[src/rtl/multicycle_sequencer_pkg.sv]
// rtl/multicycle_sequencer_pkg.sv - state encodings, halt codes and instruction-class type for the sequencer
package multicycle_sequencer_pkg;

    typedef enum logic [2:0] {
        ST_IDLE   = 3'd0,
        ST_FETCH  = 3'd1,
        ST_DECODE = 3'd2,
        ST_EXEC   = 3'd3,
        ST_MEM    = 3'd4,
        ST_WB     = 3'd5,
        ST_HALT   = 3'd6
    } state_t;

    localparam logic [1:0] HALT_NONE      = 2'd0;
    localparam logic [1:0] HALT_ILLEGAL   = 2'd1;
    localparam logic [1:0] HALT_FETCH_TMO = 2'd2;
    localparam logic [1:0] HALT_MEM_TMO   = 2'd3;

    typedef struct packed {
        logic branch;
        logic load;
        logic store;
        logic alur;
        logic aluimm;
    } iclass_t;

    // A decoded instruction is usable only when exactly one class flag is set.
    function automatic logic class_is_legal(input iclass_t c);
        return $countones(c) == 1;
    endfunction

endpackage

[src/rtl/mem_wait_timer.sv]
// rtl/mem_wait_timer.sv - counts stalled memory-request cycles and flags the timeout limit
// Ports:
//   clk, rst  clock and synchronous active-high reset
//   clear     restart the count (no request pending or request completing)
//   count     one more cycle of request without ready
//   expired   count has reached MEM_TIMEOUT-1
module mem_wait_timer #(
    parameter int MEM_TIMEOUT = 16
) (
    input  logic clk,
    input  logic rst,
    input  logic clear,
    input  logic count,
    output logic expired
);

    localparam int W = $clog2(MEM_TIMEOUT);
    localparam logic [W-1:0] LAST = W'(MEM_TIMEOUT - 1);

    logic [W-1:0] wait_cnt;

    // Saturates at LAST so the counter can never wrap back to a "fresh" value.
    always_ff @(posedge clk) begin
        if (rst || clear) begin
            wait_cnt <= '0;
        end else if (count && (wait_cnt != LAST)) begin
            wait_cnt <= wait_cnt + 1'b1;
        end
    end

    assign expired = (wait_cnt == LAST);

endmodule

[src/rtl/multicycle_sequencer.sv]
// rtl/multicycle_sequencer.sv - multicycle FETCH/DECODE/EXEC/MEM/WB control FSM for the R/I/J CPU
// Ports:
//   clk, rst                 clock, synchronous active-high reset
//   run                      execute when 1, pause at next instruction boundary when 0
//   is_branch..is_aluimm     instruction class flags (sampled in DECODE)
//   br_taken                 branch condition (used in EXEC)
//   mem_rdy / mem_req        memory handshake; mem_we, addr_src qualify the request
//   ir_write..alu_imm        datapath strobes and selects
//   busy, halted, halt_code  status; instr_count counts retired instructions
module multicycle_sequencer
    import multicycle_sequencer_pkg::*;
#(
    parameter int MEM_TIMEOUT = 16,
    parameter int CNT_W       = 32
) (
    input  logic             clk,
    input  logic             rst,
    input  logic             run,
    input  logic             is_branch,
    input  logic             is_load,
    input  logic             is_store,
    input  logic             is_alur,
    input  logic             is_aluimm,
    input  logic             br_taken,
    input  logic             mem_rdy,
    output logic             mem_req,
    output logic             mem_we,
    output logic             addr_src,
    output logic             ir_write,
    output logic             mdr_write,
    output logic             pc_write,
    output logic             pc_src,
    output logic             reg_write,
    output logic             wb_mem,
    output logic             dst_rd,
    output logic             alu_imm,
    output logic             busy,
    output logic             halted,
    output logic [1:0]       halt_code,
    output logic [CNT_W-1:0] instr_count
);

    state_t     state;
    state_t     state_next;
    state_t     boundary_next;
    iclass_t    cls;
    iclass_t    dec_cls;
    logic [1:0] halt_next;
    logic       retire;
    logic       tmo_expired;
    logic       in_req_state;

    assign dec_cls       = {is_branch, is_load, is_store, is_alur, is_aluimm};
    assign boundary_next = run ? ST_FETCH : ST_IDLE;
    assign in_req_state  = (state == ST_FETCH) || (state == ST_MEM);
    assign busy          = (state != ST_IDLE) && (state != ST_HALT);
    assign halted        = (state == ST_HALT);

    // A completing request also restarts the count, which covers the
    // direct MEM -> FETCH hop after a store.
    mem_wait_timer #(
        .MEM_TIMEOUT(MEM_TIMEOUT)
    ) u_wait_timer (
        .clk     (clk),
        .rst     (rst),
        .clear   (!in_req_state || mem_rdy),
        .count   (mem_req && !mem_rdy),
        .expired (tmo_expired)
    );

    always_ff @(posedge clk) begin
        if (rst) begin
            state       <= ST_IDLE;
            cls         <= '0;
            halt_code   <= HALT_NONE;
            instr_count <= '0;
        end else begin
            state <= state_next;
            if (state == ST_DECODE) begin
                cls <= dec_cls;
            end
            if ((state_next == ST_HALT) && (state != ST_HALT)) begin
                halt_code <= halt_next;
            end
            if (retire) begin
                instr_count <= instr_count + 1'b1;
            end
        end
    end

    always_comb begin
        state_next = state;
        halt_next  = HALT_NONE;
        retire     = 1'b0;
        mem_req    = 1'b0;
        mem_we     = 1'b0;
        addr_src   = 1'b0;
        ir_write   = 1'b0;
        mdr_write  = 1'b0;
        pc_write   = 1'b0;
        pc_src     = 1'b0;
        reg_write  = 1'b0;
        wb_mem     = 1'b0;
        dst_rd     = 1'b0;
        alu_imm    = 1'b0;

        case (state)
            ST_IDLE: begin
                if (run) begin
                    state_next = ST_FETCH;
                end
            end
            ST_FETCH: begin
                mem_req = 1'b1;
                // Completion on the last allowed cycle beats the timeout.
                if (mem_rdy) begin
                    ir_write   = 1'b1;
                    pc_write   = 1'b1;
                    state_next = ST_DECODE;
                end else if (tmo_expired) begin
                    halt_next  = HALT_FETCH_TMO;
                    state_next = ST_HALT;
                end
            end
            ST_DECODE: begin
                if (class_is_legal(dec_cls)) begin
                    state_next = ST_EXEC;
                end else begin
                    halt_next  = HALT_ILLEGAL;
                    state_next = ST_HALT;
                end
            end
            ST_EXEC: begin
                alu_imm = cls.aluimm || cls.load || cls.store;
                if (cls.branch) begin
                    pc_write   = br_taken;
                    pc_src     = 1'b1;
                    retire     = 1'b1;
                    state_next = boundary_next;
                end else if (cls.load || cls.store) begin
                    state_next = ST_MEM;
                end else begin
                    state_next = ST_WB;
                end
            end
            ST_MEM: begin
                mem_req  = 1'b1;
                addr_src = 1'b1;
                mem_we   = cls.store;
                if (mem_rdy) begin
                    if (cls.load) begin
                        mdr_write  = 1'b1;
                        state_next = ST_WB;
                    end else begin
                        retire     = 1'b1;
                        state_next = boundary_next;
                    end
                end else if (tmo_expired) begin
                    halt_next  = HALT_MEM_TMO;
                    state_next = ST_HALT;
                end
            end
            ST_WB: begin
                reg_write  = 1'b1;
                wb_mem     = cls.load;
                dst_rd     = cls.alur;
                retire     = 1'b1;
                state_next = boundary_next;
            end
            ST_HALT: begin
                state_next = ST_HALT;
            end
            default: begin
                state_next = ST_IDLE;
            end
        endcase
    end

endmodule
[config.mk]
export PLATFORM = ihp-sg13g2
export DESIGN_NAME = multicycle_sequencer
export DESIGN_NICKNAME = d
export VERILOG_FILES = /design/src/rtl/multicycle_sequencer_pkg.sv /design/src/rtl/mem_wait_timer.sv /design/src/rtl/multicycle_sequencer.sv
export SDC_FILE = /design/constraint.sdc
export NUM_CORES = 1
export LEC_CHECK = 0
export ABC_CLOCK_PERIOD_IN_PS = 2300
export BUFFER_PORTS_ARGS = -buffer_cell sg13g2_buf_2
export CAP_MARGIN = 20
export CORE_UTILIZATION = 30
export CTS_CLUSTER_SIZE = 7
export DETAILED_ROUTE_END_ITERATION = 16
export GPL_TIMING_DRIVEN = 0
export PLACE_DENSITY = 0.52
export SYNTH_ARGS = -nofsm -noshare
export SYNTH_HDL_FRONTEND = slang
export SYNTH_HIERARCHICAL = 1
export SYNTH_SLANG_ARGS = --single-unit
[constraint.sdc]
create_clock -name clk -period 2.3 [get_ports clk]
set_input_delay 0.46 -clock clk [delete_from_list [all_inputs] [get_ports clk]]
set_output_delay 0.46 -clock clk [all_outputs]
set_load 0.01 [all_outputs]
==> impl_metrics.xml <==
<?xml version="1.0" encoding="UTF-8"?>
<metrics>
  <group name="status">
    <metric name="run_status" unit="">complete, no violations</metric>
  </group>
  <group name="sta">
    <metric name="final.setup.worst_slack" unit="ns">0.3551</metric>
    <metric name="period_utilization_post_route" unit="%">84.56</metric>
    <metric name="timing_worst_slew_pin_value" unit="ns">0.4048</metric>
    <metric name="fin_skew" unit="ns">0.003745</metric>
    <metric name="hold_ws" unit="ns">0.3041</metric>
    <metric name="hold_violations" unit="">0</metric>
    <metric name="worst_case_headroom_to_the_max_slew_limit" unit="%">83.86</metric>
    <metric name="grt_setup_unrepaired" unit="">no</metric>
    <metric name="tns" unit="ns">0</metric>
    <metric name="final_period_minus_worst_setup_slack" unit="ns">1.945</metric>
    <metric name="final_max_tran_viols" unit="">0</metric>
    <metric name="fmaxAchievable" unit="MHz">514.2</metric>
    <metric name="setup_viol" unit="">0</metric>
    <metric name="number_of_max_fanout_violations_in_the_final_report" unit="">0</metric>
  </group>
  <group name="layout">
    <metric name="n_fill_cell" unit="">1066</metric>
    <metric name="final_net_count" unit="">448</metric>
    <metric name="multi_input_comb_area" unit="sq um">2368</metric>
    <metric name="fin_area" unit="sq um">5964</metric>
    <metric name="area_delta_synth_final" unit="%">21.70</metric>
    <metric name="final_layout_size_suffix_gt1_share" unit="%">18.04</metric>
    <metric name="final_cells" unit="">438</metric>
    <metric name="regArea" unit="sq um">2253</metric>
    <metric name="insertedDiodeCount" unit="">0</metric>
  </group>
  <group name="floorplan">
    <metric name="die_height" unit="um">162.8</metric>
    <metric name="placeable_core_region" unit="sq um">15870</metric>
    <metric name="placement_rows" unit="">33</metric>
    <metric name="fp.dieArea" unit="sq um">26510</metric>
    <metric name="ios" unit="">57</metric>
    <metric name="die_x" unit="um">162.8</metric>
    <metric name="tap_cells" unit="">0</metric>
    <metric name="start_util" unit="%">30.89</metric>
  </group>
  <group name="place">
    <metric name="dp_worst_setup_slack" unit="ns">0.3162</metric>
    <metric name="place_inst" unit="">427</metric>
    <metric name="io_port_bufs" unit="">56</metric>
    <metric name="hpwl" unit="mm">7.818</metric>
    <metric name="place.gp.congestion" unit="">0.4849</metric>
    <metric name="placedInstanceArea" unit="sq um">5822</metric>
  </group>
  <group name="route">
    <metric name="routed-wl-metal4" unit="um">154</metric>
    <metric name="drt_iter0_markers" unit="">95</metric>
    <metric name="avgRoutedWirePerCell" unit="um">22.75</metric>
    <metric name="finalWirelength" unit="mm">9.965</metric>
    <metric name="total_via_count_in_the_routed_design" unit="">2407</metric>
    <metric name="drt_pass1_iterations" unit="">4</metric>
    <metric name="antenna_left" unit="">0</metric>
    <metric name="metal2Wirelength" unit="mm">5.548</metric>
    <metric name="dr_wl_metal3" unit="mm">4.262</metric>
    <metric name="drc" unit="">0</metric>
    <metric name="avgViaCountPerCell" unit="">5.495</metric>
  </group>
  <group name="logic_synthesis">
    <metric name="synth_top_area_share" unit="%">45.98</metric>
    <metric name="yosysSeqAreaShare" unit="%">45.98</metric>
    <metric name="synthesis.area" unit="sq um">4901</metric>
    <metric name="postSynthCellCount" unit="">314</metric>
    <metric name="share_of_synthesized_cell_area_in_and_or_nand_and_nor_gates" unit="%">31.36</metric>
    <metric name="yosysTopAreaCell" unit="">dfrbpq_1</metric>
    <metric name="synth_seq_cells" unit="">46</metric>
    <metric name="yosysUniqueCellTypes" unit="">30</metric>
    <metric name="yosysWarningCount" unit="">4</metric>
    <metric name="synthTopCellsByArea" unit="">dfrbpq_1 (46%), nor2_1 (5.9%), mux2_1 (5.6%)</metric>
    <metric name="main_combinational_cell_family_by_area_after_synthesis" unit="">simple AND/OR/NAND/NOR gates</metric>
    <metric name="ys.flop_type" unit="">dfrbpq_1</metric>
    <metric name="post_synth_xor_area_fraction" unit="%">1.481</metric>
    <metric name="synth_compound_gate_area_share" unit="%">9.921</metric>
    <metric name="syn_area_per_cell" unit="sq um">15.61</metric>
    <metric name="post_synth_mux_area_share" unit="%">5.554</metric>
  </group>
  <group name="critical_path">
    <metric name="critical_path.reg2reg.startpoint" unit="">state[0]$_SDFF_PP0_</metric>
    <metric name="crit_required" unit="ns">2.42</metric>
    <metric name="timing.setup.critical_path_class" unit="">flop to flop</metric>
    <metric name="worst-r2r-cell-count" unit="">10</metric>
    <metric name="worst_ep_arrival_time" unit="ns">2.06</metric>
    <metric name="start_kind" unit="">flop</metric>
    <metric name="r2r-end" unit="">instr_count[21]$_SDFFE_PP0P_</metric>
    <metric name="setup.worst_path.end_class" unit="">flop</metric>
    <metric name="rrSetupSlack" unit="ns">0.36</metric>
    <metric name="path_max_fanout" unit="">8</metric>
  </group>
  <group name="global_route">
    <metric name="grt-ovfl-total" unit="">0</metric>
    <metric name="number_of_antenna_violations_at_the_first_check_in_global_routing" unit="">0</metric>
    <metric name="maximum_number_of_pins_on_one_net_before_global_route_repair" unit="">9</metric>
    <metric name="number_of_global_route_vias_before_repair" unit="">2479</metric>
    <metric name="grtUsageTotal" unit="%">5.424</metric>
    <metric name="grt_pass1_wl" unit="mm">16.04</metric>
  </group>
  <group name="clock_network">
    <metric name="path_clk_slew" unit="ns">0.05</metric>
    <metric name="cts.repair.resized" unit="">0</metric>
    <metric name="tritoncts_clock_tree" unit="">done</metric>
    <metric name="htree_num_levels" unit="">3</metric>
    <metric name="post-cts-setup-buffer-count" unit="">0</metric>
    <metric name="insertion_delay" unit="ns">0.23</metric>
    <metric name="clock_path_buffers" unit="">2</metric>
    <metric name="cts_buffers" unit="">9</metric>
    <metric name="clock-root-buffer" unit="">buf_4</metric>
    <metric name="post_cts_hold_buffer_count" unit="">0</metric>
    <metric name="clkSinkCount" unit="">46</metric>
  </group>
  <group name="min_path">
    <metric name="min_path_cells" unit="">2</metric>
    <metric name="hp-start" unit="">cls[0]$_SDFFE_PP0P_</metric>
    <metric name="hold-path-endpoint" unit="">cls[0]$_SDFFE_PP0P_</metric>
    <metric name="worstHoldPathType" unit="">flop to flop</metric>
  </group>
  <group name="job">
    <metric name="maxcap_viol_count" unit="">0</metric>
  </group>
  <group name="pwr">
    <metric name="vdd_drop_max" unit="mV">7.493</metric>
    <metric name="power_density" unit="nW/um^2">265.5</metric>
    <metric name="power.static_leakage" unit="nW">632.1</metric>
  </group>
</metrics>
-- metrics by stage --
stage | util, % | total power (W)
after floorplan | - | 0.001213
after global placement | 36.10 | 0.001262
after detailed placement | 36.70 | 0.001267
after CTS | 37.59 | 0.001603
after global routing | 37.59 | 0.001656
final | 37.59 | 0.001584
-- critical path, cell delays in order (launching register included) --
cell	delay, ns
dfrbpq_1	0.19
buf_8	0.07
buf_1	0.14
nand3b_1	0.19
o21ai_1	0.35
o21ai_1	0.16
buf_4	0.13
buf_8	0.08
buf_1	0.19
nor3_2	0.14
mux2_1	0.18
-- registers in the layout, indices dropped and copies added, names as in the netlist --
name	flops
halt_code	2
instr_count	32
u_wait_timer/wait_cnt	4
state	3
cls	5
-- logic make-up (layout without fill, tap and decap cells) --
kind of cell	count (synthesis)	in the layout
flops	46	46
buf+inv	35	115
compound gates	51	51
mux	15	15
other cells	2	46
simple gates	160	160
xor+xnor	5	5
-- area by class of cell --
cell class / instances / area share [%]
inverter: 20 / 1.825
clock buffer: 9 / 2.190
sequential: 46 / 37.79
multi-input combinational: 231 / 39.70
tie: 46 / 5.598
buffer: 15 / 2.616
timing repair buffer: 69 / 10.10
clock inverter: 2 / 0.1825
-- how the worst max path moves through the flow --
stage,from,end,slack [ns],cells after the start
global placement,mem_rdy,instr_count[30]$_SDFFE_PP0P_,0.51,7
finish,state[0]$_SDFF_PP0_,instr_count[21]$_SDFFE_PP0P_,0.36,10
CTS,state[0]$_SDFF_PP0_,instr_count[21]$_SDFFE_PP0P_,0.36,10
global route,state[0]$_SDFF_PP0_,instr_count[23]$_SDFFE_PP0P_,0.14,10
floorplan,mem_rdy,instr_count[30]$_SDFFE_PP0P_,0.87,6
detailed placement,mem_rdy,instr_count[21]$_SDFFE_PP0P_,0.32,9
-- cells in the final DEF, fill, tap and decap left out --
master,Yosys,final
a21o_1,1,1
a21oi_1,20,20
a221oi_1,3,3
a22oi_1,2,2
and2_1,8,8
and4_1,2,2
buf_1,11,24
buf_2,0,56
buf_4,2,11
buf_8,2,2
dfrbpq_1,46,46
inv_1,20,22
mux2_1,15,15
nand2_1,23,23
nand2b_1,8,8
nand3_1,9,9
nand3b_1,5,5
nand4_1,6,6
nor2_1,40,40
nor2b_1,16,16
nor3_1,10,10
nor3_2,7,7
nor4_1,8,8
nor4_2,3,3
o21ai_1,25,25
or2_1,1,1
or3_1,11,11
or4_1,3,3
tiehi,2,46
xnor2_1,3,3
xor2_1,2,2
-- power by group --
group,total (W),internal (W),switching (W)
Combinational,0.000143,0.0000544,0.0000881
Sequential,0.00111,0.00110,0.00000868
Clock,0.000332,0.000147,0.000185
-- synthesized netlist by cell type, types with 9 or more instances --
cell type,n
a21oi_1,20
buf_1,11
dfrbpq_1,46
inv_1,20
mux2_1,15
nand2_1,23
nand3_1,9
nor2_1,40
nor2b_1,16
nor3_1,10
o21ai_1,25
or3_1,11
-- layer usage --
layer | up-vias | GRT usage, % | share of wire, %
Metal5 | - | 0 | 0
Metal4 | 0 | 0 | 1.5
Metal3 | 24 | 8.066 | 43
Metal2 | 1060 | 14.35 | 56
Metal1 | 1323 | - | -
Note: power is estimated with default switching activity, not from simulation.
